**src/rtl/mssd_pkg.sv**
```systemverilog
// ============================================================================
// Module      : mssd_pkg
// Description : Shared MSSD link definitions (frame field widths, line idle
//               level and the frame state encoding), used by TX and RX.
// Revision    : 1.0 - initial release
// ============================================================================
`default_nettype none

package mssd_pkg;

    localparam int   PORT_W     = 2;
    localparam int   LEN_W      = 4;
    localparam int   HDR_BITS   = 7;     // start + port + length
    localparam logic IDLE_LEVEL = 1'b1;

    // Explicitly encoded frame states
    typedef enum logic [2:0] {
        ST_IDLE  = 3'd0,
        ST_START = 3'd1,
        ST_PORT  = 3'd2,
        ST_LEN   = 3'd3,
        ST_DATA  = 3'd4
    } state_t;

endpackage

`default_nettype wire

```
**src/rtl/mssd_tx_if.sv**
```systemverilog
// ============================================================================
// Module      : mssd_tx_if
// Description : Host-side request bus plus serial line of the MSSD
//               transmitter. The host is the master, the transmitter the slave.
// Revision    : 1.0 - initial release
// ============================================================================
`default_nettype none

interface mssd_tx_if #(
    parameter int DATA_W = 16
) ();
    import mssd_pkg::*;

    logic              start;
    logic [PORT_W-1:0] port;
    logic [LEN_W-1:0]  len;
    logic [DATA_W-1:0] data;
    logic              ready;
    logic              busy;
    logic              serOut;
    logic              done;

    modport master (
        output start, port, len, data,
        input  ready, busy, serOut, done
    );

    modport slave (
        input  start, port, len, data,
        output ready, busy, serOut, done
    );

endinterface

`default_nettype wire

```
**src/rtl/mssd_bit_timer.sv**
```systemverilog
// ============================================================================
// Module      : mssd_bit_timer
// Description : Bit-period timer. Counts CLKS_PER_BIT cycles while enabled
//               and ticks on the last cycle of each bit; held at 0 when idle.
// Revision    : 1.0 - initial release
// ============================================================================
`default_nettype none

module mssd_bit_timer #(
    parameter int CLKS_PER_BIT = 4
) (
    input  wire logic clk,
    input  wire logic rst,     // synchronous, active low
    input  wire logic en,
    output logic      tick
);

    localparam int              c_w    = $clog2(CLKS_PER_BIT);
    localparam logic [c_w-1:0]  c_last = c_w'(CLKS_PER_BIT - 1);

    logic [c_w-1:0] r_cnt;

    assign tick = en && (r_cnt == c_last);

    // Count cycles within the current bit, wrapping to 0 on tick
    always_ff @(posedge clk) begin
        if (!rst) begin
            r_cnt <= '0;
        end else if (!en || tick) begin
            r_cnt <= '0;
        end else begin
            r_cnt <= r_cnt + 1'b1;
        end
    end

endmodule

`default_nettype wire

```
**src/rtl/mssd_tx.sv**
```systemverilog
// ============================================================================
// Module      : mssd_tx
// Description : MSSD serial frame transmitter. Sends start bit, 2-bit port
//               (MSB first), 4-bit length N (MSB first) and N data bits
//               (LSB first), then returns the line to idle high.
// Revision    : 1.0 - initial release
// ============================================================================
`default_nettype none

module mssd_tx
    import mssd_pkg::*;
#(
    parameter int CLKS_PER_BIT = 4,
    parameter int DATA_W       = 16
) (
    input  wire logic  clk,
    input  wire logic  rst,        // synchronous, active low
    mssd_tx_if.slave   bus
);

    localparam int             c_shift_w  = PORT_W + LEN_W + DATA_W;
    localparam logic [3:0]     c_port_last = 4'(PORT_W - 1);
    localparam logic [3:0]     c_len_last  = 4'(LEN_W - 1);

    state_t                 r_state;
    logic [c_shift_w-1:0]   r_shift;
    logic [3:0]             r_bitcnt;
    logic [LEN_W-1:0]       r_len;
    logic                   r_ser;
    logic                   r_ready;
    logic                   r_busy;
    logic                   r_done;

    logic                   w_tick;
    logic                   w_accept;
    logic [DATA_W-1:0]      w_data_rev;
    logic [c_shift_w-1:0]   w_shift_next;
    logic                   w_ser_next;

    // Data goes out LSB first, so store it bit-reversed behind the header
    // and let the whole frame shift out of the MSB.
    for (genvar i = 0; i < DATA_W; i++) begin : g_rev
        assign w_data_rev[i] = bus.data[DATA_W-1-i];
    end

    assign w_accept     = bus.start & r_ready;
    assign w_ser_next   = r_shift[c_shift_w-1];
    assign w_shift_next = {r_shift[c_shift_w-2:0], 1'b0};

    assign bus.ready  = r_ready;
    assign bus.busy   = r_busy;
    assign bus.serOut = r_ser;
    assign bus.done   = r_done;

    mssd_bit_timer #(
        .CLKS_PER_BIT (CLKS_PER_BIT)
    ) u_timer (
        .clk  (clk),
        .rst  (rst),
        .en   (r_busy),
        .tick (w_tick)
    );

    // Frame sequencer with registered line and handshake outputs
    always_ff @(posedge clk) begin
        if (!rst) begin
            r_state  <= ST_IDLE;
            r_shift  <= '0;
            r_bitcnt <= '0;
            r_len    <= '0;
            r_ser    <= IDLE_LEVEL;
            r_ready  <= 1'b1;
            r_busy   <= 1'b0;
            r_done   <= 1'b0;
        end else begin
            r_done <= 1'b0;
            case (r_state)
                ST_IDLE: begin
                    if (w_accept) begin
                        r_shift  <= {bus.port, bus.len, w_data_rev};
                        r_len    <= bus.len;
                        r_bitcnt <= '0;
                        r_ser    <= 1'b0;
                        r_ready  <= 1'b0;
                        r_busy   <= 1'b1;
                        r_state  <= ST_START;
                    end
                end
                ST_START: begin
                    if (w_tick) begin
                        r_ser    <= w_ser_next;
                        r_shift  <= w_shift_next;
                        r_bitcnt <= '0;
                        r_state  <= ST_PORT;
                    end
                end
                ST_PORT: begin
                    if (w_tick) begin
                        r_ser    <= w_ser_next;
                        r_shift  <= w_shift_next;
                        if (r_bitcnt == c_port_last) begin
                            r_bitcnt <= '0;
                            r_state  <= ST_LEN;
                        end else begin
                            r_bitcnt <= r_bitcnt + 4'd1;
                        end
                    end
                end
                ST_LEN: begin
                    if (w_tick) begin
                        if (r_bitcnt == c_len_last && r_len == '0) begin
                            // Empty payload: frame ends after the length field
                            r_ser    <= IDLE_LEVEL;
                            r_ready  <= 1'b1;
                            r_busy   <= 1'b0;
                            r_done   <= 1'b1;
                            r_bitcnt <= '0;
                            r_state  <= ST_IDLE;
                        end else if (r_bitcnt == c_len_last) begin
                            r_ser    <= w_ser_next;
                            r_shift  <= w_shift_next;
                            r_bitcnt <= '0;
                            r_state  <= ST_DATA;
                        end else begin
                            r_ser    <= w_ser_next;
                            r_shift  <= w_shift_next;
                            r_bitcnt <= r_bitcnt + 4'd1;
                        end
                    end
                end
                ST_DATA: begin
                    if (w_tick) begin
                        // r_len >= 1 here, so len-1 never underflows
                        if (r_bitcnt == r_len - 4'd1) begin
                            r_ser    <= IDLE_LEVEL;
                            r_ready  <= 1'b1;
                            r_busy   <= 1'b0;
                            r_done   <= 1'b1;
                            r_bitcnt <= '0;
                            r_state  <= ST_IDLE;
                        end else begin
                            r_ser    <= w_ser_next;
                            r_shift  <= w_shift_next;
                            r_bitcnt <= r_bitcnt + 4'd1;
                        end
                    end
                end
                default: begin
                    r_ser   <= IDLE_LEVEL;
                    r_ready <= 1'b1;
                    r_busy  <= 1'b0;
                    r_state <= ST_IDLE;
                end
            endcase
        end
    end

endmodule

`default_nettype wire

```
**src/flat_wrapper.sv**
```systemverilog
// flat-port wrapper written by rule: the top's interface ports become plain ports
module mssd_tx_flat import mssd_pkg::*;
#(
    parameter int CLKS_PER_BIT = 4,
    parameter int DATA_W       = 16
)
  (clk, rst, bus_start, bus_port, bus_len, bus_data, bus_ready, bus_busy, bus_serOut, bus_done);
  mssd_tx_if #(.DATA_W(DATA_W)) bus_i ();
  input  wire logic clk;
  input  wire logic rst;
  input wire logic [$bits(bus_i.start)-1:0] bus_start;
  input wire logic [$bits(bus_i.port)-1:0] bus_port;
  input wire logic [$bits(bus_i.len)-1:0] bus_len;
  input wire logic [$bits(bus_i.data)-1:0] bus_data;
  output wire logic [$bits(bus_i.ready)-1:0] bus_ready;
  output wire logic [$bits(bus_i.busy)-1:0] bus_busy;
  output wire logic [$bits(bus_i.serOut)-1:0] bus_serOut;
  output wire logic [$bits(bus_i.done)-1:0] bus_done;
  assign bus_i.start = bus_start;
  assign bus_i.port = bus_port;
  assign bus_i.len = bus_len;
  assign bus_i.data = bus_data;
  assign bus_ready = bus_i.ready;
  assign bus_busy = bus_i.busy;
  assign bus_serOut = bus_i.serOut;
  assign bus_done = bus_i.done;
  mssd_tx #(.CLKS_PER_BIT(CLKS_PER_BIT), .DATA_W(DATA_W)) u_core (.clk(clk), .rst(rst), .bus(bus_i));
endmodule
```
**config.mk**
```make
export PLATFORM = asap7
export DESIGN_NAME = mssd_tx_flat
export DESIGN_NICKNAME = d
export VERILOG_FILES = /design/src/rtl/mssd_pkg.sv /design/src/rtl/mssd_tx_if.sv /design/src/rtl/mssd_bit_timer.sv /design/src/rtl/mssd_tx.sv /design/src/flat_wrapper.sv
export SDC_FILE = /design/constraint.sdc
export NUM_CORES = 1
export LEC_CHECK = 0
export ABC_AREA = 1
export ABC_CLOCK_PERIOD_IN_PS = 310
export BUFFER_PORTS_ARGS = -buffer_cell BUFx2_ASAP7_75t_R
export CORE_MARGIN = 1
export CORE_UTILIZATION = 55
export CORNER = BC
export DETAILED_ROUTE_END_ITERATION = 10
export PLACE_DENSITY = 0.76
export SYNTH_ARGS = -nofsm -noshare
export SYNTH_HDL_FRONTEND = slang
export SYNTH_HIERARCHICAL = 1
export SYNTH_MINIMUM_KEEP_SIZE = 0
export SYNTH_SLANG_ARGS = --single-unit
```
**constraint.sdc**
```tcl
# times in ps, capacitances in fF
create_clock -name clk -period 310 [get_ports clk]
set_input_delay 46.5 -clock clk [delete_from_list [all_inputs] [get_ports clk]]
set_output_delay 46.5 -clock clk [all_outputs]
set_load 5 [all_outputs]
```
==> summary.md, run 1 <==
| Metric | Value |
|---|---|
| Switching power share of the total | between 40% and 50% |
| Clock Power Share | a little under a tenth |
| P_sw | between 600 and 700 uW |
| Die Y | ~11 um |
| Overall power | roughly 1300 uW |
| Share of flip-flops with an asynchronous set or reset | 0% |
| R2r setup slk | between 50 and 60 ps |
| Adder-cell share of the synthesized area | 0% |
| CTS H-tree depth | 2 |
| Iteration-0 DRC Markers | between 50 and 60 |
| Number of port buffers | 28 |
| WL per Instance | roughly 1.5 um |
| Syn_area_per_cell | ~0.12 um^2 |
| Final worst-path cycle share | between 80% and 90% |
| Final worst slack | approximately 53 ps |
| CTS resizes | 0 |
| Die X | roughly 11 um |
| Comb pwr share | between 60% and 70% |
| Fin crit period | between 200 and 300 ps |
| CTS tree | done |
| Core area | 71.4 um^2 |
| Post-synthesis simple-gate area fraction | between 30% and 40% |
| CTS Hold Bufs | 0 |
| Worst-skew pair later-pin latency | 41 ps |
| Layout cell share with drive strength beyond 1 | a little over a quarter |
| Antenna cells | 0 |
| Least-Margin Pin Slew | approximately 80 ps |
| Hold Path Class | in2reg |
| Pwr dens | roughly 28,000 mW/mm^2 |
| Clock tree root buffer cell | BUFx2 |
| Netlist Area Pre-Place | ~41 um^2 |
| Fin Clk Skew | ~4.1 ps |
| Final setup vio count | 0 |
| Post-synthesis sequential area ratio | between 20% and 30% |
| DP Area | 43.4 um^2 |
| Largest family of logic cells by synthesized area | simple AND/OR/NAND/NOR gates |
| Grt ovf | 0 |
| Pint | 635 uW |
| Data arrival, critical path | between 200 and 300 ps |
| Post-CTS Setup Bufs | 0 |
| Seq pwr share | a little over a quarter |
| Synthesized Nets | between 300 and 400 |
| RR Endpoint | u_core/r_shift[12] |
| Clk buf depth | 2 |
| Die area | 113 um^2 |
| Worst rel slew slack | about three quarters |
| Design area | ~44 um^2 |
| VDD IR-drop max | ~8.1 mV |
| Detailed Routing Iterations Pass 1 | 2 |
| RSZ-0062 raised after global routing | false |
| # Max-Cap Violations | 0 |
| Initial Util | between 50% and 60% |
| Critical Path End Type | register |
| Hold Violations, Final | 0 |
| Slew Viols, Final | 0 |
| Hold slack | approximately 20 ps |
| Reg clk slew, reported paths | approximately 30 ps |
| Worst slack, placed | about 56 ps |
| Total number of vias | between 2,000 and 3,000 |
| Worst r2r src | u_core/r_state[1] |
| Lkg Pwr | between 0.02 and 0.03 uW |
| ANT nets after route | 0 |
| # DRC | 0 |
| Most common cell after layout, fill and taps aside | INVx1 |
| Req. time, crit path | about 340 ps |
| TritonCTS buffer count | 5 |
| First-pass GRT wire length | approximately 1100 um |
| Compound-Gate Fraction of Synth Area | ~28% |
| Top Ports | 29 |
| Peak Freq | between 3 and 4 GHz |
| Crit path max fanout | 23 |
| Clk sinks | 39 |
| Ys Warns | 34 |
| Critical Path Source Type | register |
| Vias per cell | about 6.4 |
| Dpl hpwl | between 400 and 500 um |
| RD Place Congestion | 0.505 |
| Reg2Reg Depth | 10 |
| Std cell rows | 31 |
| Outcome | finished, final reports clean |
| CP startpoint | u_core/r_state[1] |
| Final nets | 385 |
| Setup total negative slack | 0 ps |
| Most used DFF post-synth | DFFHQNx1 |
| Synth Instances | 337 |
| Routed wire length | about 650 um |
| Area Growth Syn to Fin | 8.44% |
| Seq cells post-synth | 39 |
| GRT Overall Usage | 7.57% |
| Largest net degree at the start of global routing | 25 |
| Crit path kind | reg2reg |
| XOR/XNOR Fraction of Synth Area | under 10% |
| Critical Path Sink | u_core/r_shift[12] |
| Vias in the first global route | around 2,700 |
| Synth unique cells | 25 |
| Most frequent cells in the layout | INVx1, DFFHQNx1, OAI21x1, AOI21x1, BUFx2 |
## final cells by class
type	instances	area (um^2)
tap	62	1.81
timing repair buffer	35	2.71
inverter	49	2.17
clock buffer	6	0.598
clock inverter	2	0.175
fill	403	27.2
multi-input combinational	230	25.4
sequential	39	11.4
## sequential cells by signal (all words and copies together), names as in the netlist
signal / flops
u_core/r_bitcnt: 4
u_core/u_timer/r_cnt: 2
u_core/bus.busy: 1
u_core/r_shift: 22
u_core/r_len: 4
u_core/bus.ready: 1
u_core/bus.serOut: 1
u_core/r_state: 3
u_core/bus.done: 1
## synth_stat cells, types with 7 or more instances
| library cell | number | share of area, % |
|---|---|---|
| OAI21x1 | 35 | 10 |
| NAND2x2 | 26 | 9.3 |
| INVx1 | 47 | 5.0 |
| OA21x2 | 10 | 2.5 |
| NAND2x1 | 26 | 5.6 |
| NOR2x1 | 15 | 3.2 |
| DFFHQNx1 | 39 | 28 |
| AOI21x1 | 34 | 9.7 |
| AND3x1 | 27 | 5.8 |
| BUFx2 | 15 | 2.7 |
| AND2x2 | 7 | 1.5 |
| AO21x1 | 27 | 5.8 |
## power by group through the flow
stage / Combinational (uW) / Clock [uW] / Sequential [uW]
5_1_grt: 835 / 126 / 337
6_report: 800 / 119 / 334
3_5_place_dp: 802 / 0 / 343
3_3_place_gp: 796 / 0 / 342
4_1_cts: 803 / 120 / 334
2_1_floorplan: 784 / 0 / 334
## critical path: stages (launching register included)
cell	delay (ps)
DFFHQNx1	61
BUFx3	35
NAND2x2	17
NOR2x1	10
AOI21x1	18
AND2x4	22
NAND2x2	10
NOR2x2	8
BUFx6f	30
NAND2x1	12
AOI21x1	10
## kinds of logic (layout without fill, tap and decap cells)
logic type	after synthesis	in the layout
AO/OA/AOI/OAI	106	106
AND/OR/NAND/NOR	118	118
buffers and inverters	68	92
flip-flops	39	39
XOR/XNOR	6	6
## worst min path at each step
stage / startpoint / to / cells after the start
2_1_floorplan: u_core/u_timer/r_cnt[0] / u_core/u_timer/r_cnt[0] / 1
3_3_place_gp: u_core/u_timer/r_cnt[0] / u_core/u_timer/r_cnt[0] / 1
3_5_place_dp: u_core/u_timer/r_cnt[0] / u_core/u_timer/r_cnt[0] / 1
4_1_cts: bus_len[2] / u_core/r_len[2] / 2
5_1_grt: bus_len[2] / u_core/r_len[2] / 2
6_report: rst / u_core/bus.serOut / 2
## routing by layer
layer | vias to the layer above | wire, um | global-route usage (%)
M6 | 0 | 0 | 0
M3 | 100 | 327 | 15.9
M5 | 0 | 18 | 1.89
M7 | - | 0 | 0
M1 | 1132 | - | -
M4 | 24 | 52 | 1.96
M2 | 1436 | 249 | 16.8
## per-stage QoR
step	std cells	utilization, %
2_1_floorplan	337	-
3_3_place_gp	415	60.8
3_5_place_dp	415	60.8
4_1_cts	423	61.9
5_1_grt	423	61.9
6_report	423	61.9
Power figures use the tool's default switching activity.
==> run 2: changes to the inputs <==
ABC_AREA = 0   (was 1)
ABC_CLOCK_PERIOD_IN_PS = 240   (was 310)
PLACE_DENSITY = 0.77   (was 0.76)
clock period = 240 ps   (was 310 ps; I/O delays follow)
==> run 2 against run 1 <==
  * Sequential power fell by 2%
  * Clock skew fell by 0.56 ps
  * First-iteration DRC count fell by 47%
  * Largest power group is now registers
  * Largest cell class unchanged
==> summary.md, run 2 <==
| Metric | Value |
|---|---|
| Critical Path End Type | register (unchanged) |
| Share of flip-flops with an asynchronous set or reset | 0% (unchanged) |
| Least-Margin Pin Slew | 66.0 ps (was 78.1 ps) |
| Most frequent cells in the layout | AO21x1, INVx1, DFFHQNx1, OA211x2, BUFx2 (was INVx1, DFFHQNx1, OAI21x1, AOI21x1, BUFx2) |
| Layout cell share with drive strength beyond 1 | 35.6% (was 27.4%) |
| Reg2Reg Depth | 6 (was 10) |
| Most numerous cell in the Yosys netlist | AO21x1 (was INVx1) |
| Most used DFF post-synth | DFFHQNx1 (unchanged) |
| Ys Warns | 34 (unchanged) |
| Worst slack, placed | 10.8 ps (was 56.5 ps) |
| Top Registers | u_core/r_shift: 22 flops, u_core/r_bitcnt: 4 flops, u_core/r_len: 4 flops (unchanged) |
| First-pass GRT wire length | 983 um (was 1120 um) |
| RR Endpoint | u_core/r_shift[1] (was u_core/r_shift[12]) |
| Initial Util | 57.4% (was 57.1%) |
| Final nets | 344 (was 385) |
| Syn_area_per_cell | 0.117 um^2 (was 0.121 um^2) |
| Slowest CP cell | DFFHQNx1 (unchanged) |
| Total number of vias | 2,465 (was 2,692) |
| Placed Instances | 368 (was 415) |
| Iteration-0 DRC Markers | 27 (was 51) |
| R2r setup slk | 7 ps (was 53 ps) |
| Post-synthesis sequential area ratio | 33.7% (was 27.9%) |
| Fin crit period | 233 ps (was 257 ps) |
| Vias per cell | 6.56 (was 6.36) |
| Die X | 9.83 um (was 10.6 um) |
| Pwr dens | 22,000 mW/mm^2 (was 28,300 mW/mm^2) |
| Clk buf depth | 2 (unchanged) |
| Crit path cell chain | AND3x1, AND5x1, NAND2x1, OA21x2, NAND2x2, OA211x2 (was BUFx3, NAND2x2, NOR2x1, AOI21x1, AND2x4, NAND2x2, NOR2x2, BUFx6f, NAND2x1, AOI21x1) |
| Clk sinks | 39 (unchanged) |
| Antenna cells | 0 (unchanged) |
| Max reg flops | 22 (unchanged) |
| Post-CTS Setup Bufs | 0 (unchanged) |
| Number of port buffers | 28 (unchanged) |
| Final Core Density | 65.8% (was 61.9%) |
| Yosys top cell by area | DFFHQNx1 (unchanged) |
| Crit path largest cell delay | 54 ps (was 61 ps) |
| Most common cell after layout, fill and taps aside | AO21x1 (was INVx1) |
| Data arrival, critical path | 265 ps (was 285 ps) |
| CP startpoint | u_core/r_len[0] (was u_core/r_state[1]) |
| Final Instance Count excl. Fillers | 376 (was 423) |
| CTS Hold Bufs | 0 (unchanged) |
| Critical Path Source Type | register (unchanged) |
| Fin Clk Skew | 3.56 ps (was 4.12 ps) |
| Slew Viols, Final | 0 (unchanged) |
| Final setup vio count | 0 (unchanged) |
| Detailed Routing Iterations Pass 1 | 3 (was 2) |
| Final worst slack | 7.26 ps (was 53.0 ps) |
| WL per Instance | 1.55 um (was 1.53 um) |
| Synthesized Nets | 314 (was 362) |
| Hold path start | rst (unchanged) |
| Top Ports | 29 (unchanged) |
| Seq cells post-synth | 39 (unchanged) |
| Top area cells in the synthesized netlist | DFFHQNx1, AO21x1, OA211x2 (was DFFHQNx1, OAI21x1, AOI21x1) |
| # Max-Cap Violations | 0 (unchanged) |
| RD Place Congestion | 0.559 (was 0.505) |
| Post-synth top area share | 33.7% (was 27.9%) |
| Netlist Area Pre-Place | 33.7 um^2 (was 40.8 um^2) |
| Hold Violations, Final | 0 (unchanged) |
| Worst-skew pair later-pin latency | 40 ps (was 41 ps) |
| Worst rel slew slack | 79.4% (was 75.6%) |
| VDD IR-drop max | 4.91 mV (was 8.14 mV) |
| Hold slack | 12.2 ps (was 20.4 ps) |
| Critical Path Sink | u_core/r_shift[1] (was u_core/r_shift[12]) |
| Die area | 96.7 um^2 (was 113 um^2) |
| Req. time, crit path | 272 ps (was 338 ps) |
| Synth unique cells | 29 (was 25) |
| Peak Freq | 4.30 GHz (was 3.89 GHz) |
| Setup total negative slack | 0 ps (unchanged) |
| Filler cells | 340 (was 403) |
| CTS resizes | 0 (unchanged) |
| Die Y | 9.83 um (was 10.6 um) |
| Final worst-path cycle share | 97.0% (was 82.9%) |
| Dpl hpwl | 411 um (was 488 um) |
| Vias in the first global route | 2,318 (was 2,651) |
| Commonest cells post-synth | AO21x1, INVx1, DFFHQNx1, OA211x2, NOR2x1 (was INVx1, DFFHQNx1, OAI21x1, AOI21x1) |
| Grt ovf | 0 (unchanged) |
| Largest net degree at the start of global routing | 45 (was 25) |
| Crit path max fanout | 22 (was 23) |
| Hold Path Class | in2reg (unchanged) |
| CTS H-tree depth | 2 (unchanged) |
| GRT Overall Usage | 7.61% (was 7.57%) |
| Worst r2r src | u_core/r_len[0] (was u_core/r_state[1]) |
| CTS tree | done (unchanged) |
| Routed wire length | 584 um (was 648 um) |
| Reg clk slew, reported paths | 30 ps (about the same) |
| TritonCTS buffer count | 5 (unchanged) |
| Std cell rows | 28 (was 31) |
| Biggest register | u_core/r_shift (unchanged) |
| Core area | 58.8 um^2 (was 71.4 um^2) |
| # DRC | 0 (unchanged) |
| Clock tree root buffer cell | BUFx2 (unchanged) |
| Crit path kind | reg2reg (unchanged) |
| Lkg Pwr | 0.0247 uW (was 0.0280 uW) |
| Area Growth Syn to Fin | 14.7% (was 8.44%) |
| RSZ-0062 raised after global routing | false (unchanged) |
| ANT nets after route | 0 (unchanged) |
| Synth Instances | 289 (was 337) |
| Outcome | finished, final reports clean (unchanged) |
[run 2: worst min path at each step]
stage	end	cells after the start
2_1_floorplan	u_core/u_timer/r_cnt[0]	1
3_3_place_gp	u_core/bus.serOut	2
3_5_place_dp	u_core/bus.serOut	2
4_1_cts	u_core/bus.serOut	2
5_1_grt	u_core/bus.serOut	2
6_report	u_core/bus.serOut	2
[run 2: per-stage QoR]
step	area (um^2)	power, uW
after floorplan	33.7	571
after global placement	37.2	601
after detailed placement	37.2	602
after CTS	38.7	851
after global routing	38.7	871
final	38.7	850
[run 2: cell families after synthesis]
family                 share of synthesized area (%)
AO/OA/AOI/OAI                                   31.0
AND/OR/NAND/NOR                                 20.4
buffers and inverters                           11.0
flip-flops                                      33.7
XOR/XNOR                                        3.98
[run 2: where the power goes]
| group | total [uW] | switching [uW] | internal (uW) |
|---|---|---|---|
| sequential | 328 | 27.0 | 301 |
| clock | 256 | 89.0 | 167 |
| combinational | 266 | 130 | 136 |
| total | 850 | 246 | 604 |
[run 2: metal layers]
layer / GRT usage (%) / wire, um / part of all wire, % / up-vias
M1: - / - / - / 1036
M2: 17.8 / 251 / 43 / 1285
M3: 14.6 / 270 / 46 / 124
M4: 2.50 / 44 / 7.5 / 20
M5: 2.25 / 18 / 3.1 / 0
M6: 0 / 0 / 0 / 0
M7: 0 / 0 / 0 / -
[run 2: critical path, delay by kind of cell (launching register included)]
| family | cells | cell delay, ps |
|---|---|---|
| flops | 1 | 54 |
| compound gates | 2 | 55 |
| simple gates | 4 | 109 |
[run 2: cell type report]
| type | count | area [um^2] | share of cell area [%] |
|---|---|---|---|
| repair buffers | 45 | 3.76 | 9.72 |
| multi-input cells | 187 | 18.7 | 48.2 |
| flip-flops and latches | 39 | 11.4 | 29.4 |
| inverters | 41 | 1.79 | 4.63 |
| clock buffers | 8 | 1.47 | 3.81 |
| well taps | 56 | 1.63 | 4.22 |
==> run 3: changes to the inputs <==
PLACE_DENSITY = 0.82   (was 0.77)
==> run 3 against run 2 <==
  * Routed wire length up 0.68%
  * Clock-buffer cell count down 2
  * First-iteration DRC count up 130%
  * Register-to-register slack better by 3 ps
  * Worst setup slack better by 3.3 ps
  * Flip-flop and latch count unchanged
  * Clock power down 52%
==> summary.md, run 3 (same netlist as run 2, synthesis figures left out) <==
| Metric | Value |
|---|---|
| Hold slack | 15.8 ps (was 12.2 ps) |
| Outcome | finished, final reports clean (unchanged) |
| First-pass GRT wire length | 1000 um (was 983 um) |
| Overall power | 716 uW (was 850 uW) |
| Total number of vias | 2,510 (was 2,465) |
| TritonCTS buffer count | 5 (unchanged) |
| Fin crit period | 229 ps (was 233 ps) |
| Worst r2r src | u_core/u_timer/r_cnt[1] (was u_core/r_len[0]) |
| Filler cells | 337 (was 340) |
| Clock tree root buffer cell | BUFx2 (unchanged) |
| Clk buf depth | 2 (unchanged) |
| Crit path kind | reg2reg (unchanged) |
| Hold Path Class | in2reg (unchanged) |
| Top Registers | u_core/r_shift: 22 flops, u_core/r_bitcnt: 4 flops, u_core/r_len: 4 flops (unchanged) |
| # Max-Cap Violations | 0 (unchanged) |
| Req. time, crit path | 272 ps (about the same) |
| Critical Path Source Type | register (unchanged) |
| Dpl hpwl | 421 um (was 411 um) |
| Multi-input logic area | 18.7 um^2 (unchanged) |
| RD Place Congestion | 0.569 (was 0.559) |
| Worst rel slew slack | 77.8% (was 79.4%) |
| Comb pwr share | 36.9% (was 31.3%) |
| ANT nets after route | 0 (unchanged) |
| Layout cell share with drive strength beyond 1 | 35.6% (unchanged) |
| Data arrival, critical path | 261 ps (was 265 ps) |
| Antenna cells | 0 (unchanged) |
| Die Y | 9.83 um (unchanged) |
| Std cell rows | 28 (unchanged) |
| Routed wire length | 588 um (was 584 um) |
| Die area | 96.7 um^2 (unchanged) |
| Crit path largest cell delay | 46 ps (was 54 ps) |
| Detailed Routing Iterations Pass 1 | 4 (was 3) |
| Register area | 11.4 um^2 (unchanged) |
| Slew Viols, Final | 0 (unchanged) |
| Worst-skew pair later-pin latency | 40 ps (about the same) |
| GRT Overall Usage | 7.75% (was 7.61%) |
| Seq pwr share | 45.8% (was 38.6%) |
| Most common cell on crit path | OA211x2 |
| Area Growth Syn to Fin | 11.7% (was 14.7%) |
| Max reg flops | 22 (unchanged) |
| Worst slack, placed | 13.4 ps (was 10.8 ps) |
| CTS Hold Bufs | 0 (unchanged) |
| Final worst-path cycle share | 95.6% (was 97.0%) |
| Vias per cell | 6.68 (was 6.56) |
| RSZ-0062 raised after global routing | false (unchanged) |
| Reg clk slew, reported paths | 27 ps (was 30 ps) |
| Final nets | 344 (unchanged) |
| Setup total negative slack | 0 ps (unchanged) |
| Slowest CP cell | DFFHQNx1 (unchanged) |
| Crit path max fanout | 10 (was 22) |
| # DRC | 0 (unchanged) |
| Clk sinks | 39 (unchanged) |
| Clock Power Share | 17.3% (was 30.2%) |
| Most frequent cells in the layout | AO21x1, INVx1, DFFHQNx1, BUFx2, OA211x2 (was AO21x1, INVx1, DFFHQNx1, OA211x2, BUFx2) |
| CTS H-tree depth | 2 (unchanged) |
| CTS tree | done (unchanged) |
| Fin Clk Skew | 2.97 ps (was 3.56 ps) |
| CP startpoint | u_core/u_timer/r_cnt[1] (was u_core/r_len[0]) |
| CTS resizes | 0 (unchanged) |
| Grt ovf | 0 (unchanged) |
| VDD IR-drop max | 3.59 mV (was 4.91 mV) |
| Lkg Pwr | 0.0235 uW (was 0.0247 uW) |
| Crit path cell chain | INVx1, AND3x1, AND2x2, OA211x2, OA21x2, BUFx3, AO21x1, OA211x2 (was AND3x1, AND5x1, NAND2x1, OA21x2, NAND2x2, OA211x2) |
| Peak Freq | 4.36 GHz (was 4.30 GHz) |
| P_sw | 242 uW (was 246 uW) |
| Hold Violations, Final | 0 (unchanged) |
| Die X | 9.83 um (unchanged) |
| Top Ports | 29 (unchanged) |
| Initial Util | 57.4% (unchanged) |
| Iteration-0 DRC Markers | 62 (was 27) |
| Largest net degree at the start of global routing | 45 (unchanged) |
| Final setup vio count | 0 (unchanged) |
| Pint | 473 uW (was 604 uW) |
| Vias in the first global route | 2,384 (was 2,318) |
| Final worst slack | 10.5 ps (was 7.26 ps) |
| WL per Instance | 1.56 um (was 1.55 um) |
| Switching power share of the total | 33.9% (was 28.9%) |
| Core area | 58.8 um^2 (unchanged) |
| Post-CTS Setup Bufs | 0 (unchanged) |
| Least-Margin Pin Slew | 71.0 ps (was 66.0 ps) |
| Biggest register | u_core/r_shift (unchanged) |
| Number of port buffers | 28 (unchanged) |
| Pwr dens | 19,000 mW/mm^2 (was 22,000 mW/mm^2) |
| Most common cell after layout, fill and taps aside | AO21x1 (unchanged) |
| Hold path start | bus_len[1] (was rst) |
| Critical Path End Type | register (unchanged) |
run 3: layer usage:
metal | routed length, um | GRT usage (%) | vias up
M1 | - | - | 1035
M2 | 236 | 17.3 | 1290
M3 | 272 | 14.8 | 148
M4 | 53 | 2.46 | 37
M5 | 26 | 3.43 | 0
M6 | 0 | 0 | 0
M7 | 0 | 0 | -
run 3: layout make-up:
class                   instances  share of cell area (%)
repair buffers                 45                    9.67
inverters                      41                    4.76
clock buffers                   6                    1.16
clock inverters                 2                   0.387
flip-flops and latches         39                    30.2
multi-input cells             187                    49.5
well taps                      56                    4.33
run 3: critical path: cells and delay by family, from the launching register on:
family | cells | cell delay [ps]
and+or+nand+nor | 2 | 48
DFF | 1 | 46
buffers and inverters | 2 | 33
AOI/OAI and AO/OA | 4 | 90
run 3: worst paths after layout:
path / endpoint / slack (ps) / cells after the start
setup / recovery: u_core/r_shift[16] / 11 / 8
hold / removal: u_core/r_len[1] / 16 / 2
setup reg to reg: u_core/r_shift[16] / 11 / 8
hold reg to reg: u_core/bus.serOut / 47 / 2
run 3: power by group through the flow:
| stage | logic (uW) | registers, uW | clock network, uW |
|---|---|---|---|
| 5_1_grt | 275 | 331 | 131 |
| 3_3_place_gp | 261 | 338 | 0 |
| 6_report | 264 | 328 | 124 |
| 3_5_place_dp | 262 | 338 | 0 |
| 2_1_floorplan | 235 | 335 | 0 |
| 4_1_cts | 263 | 328 | 125 |
run 3: per-stage QoR:
stage	std cells	cell area, um^2	util (%)
floorplan	289	33.7	-
global placement	368	37.1	63.1
detailed placement	368	37.1	63.1
CTS	376	37.7	64.1
global route	376	37.7	64.1
finish	376	37.7	64.1
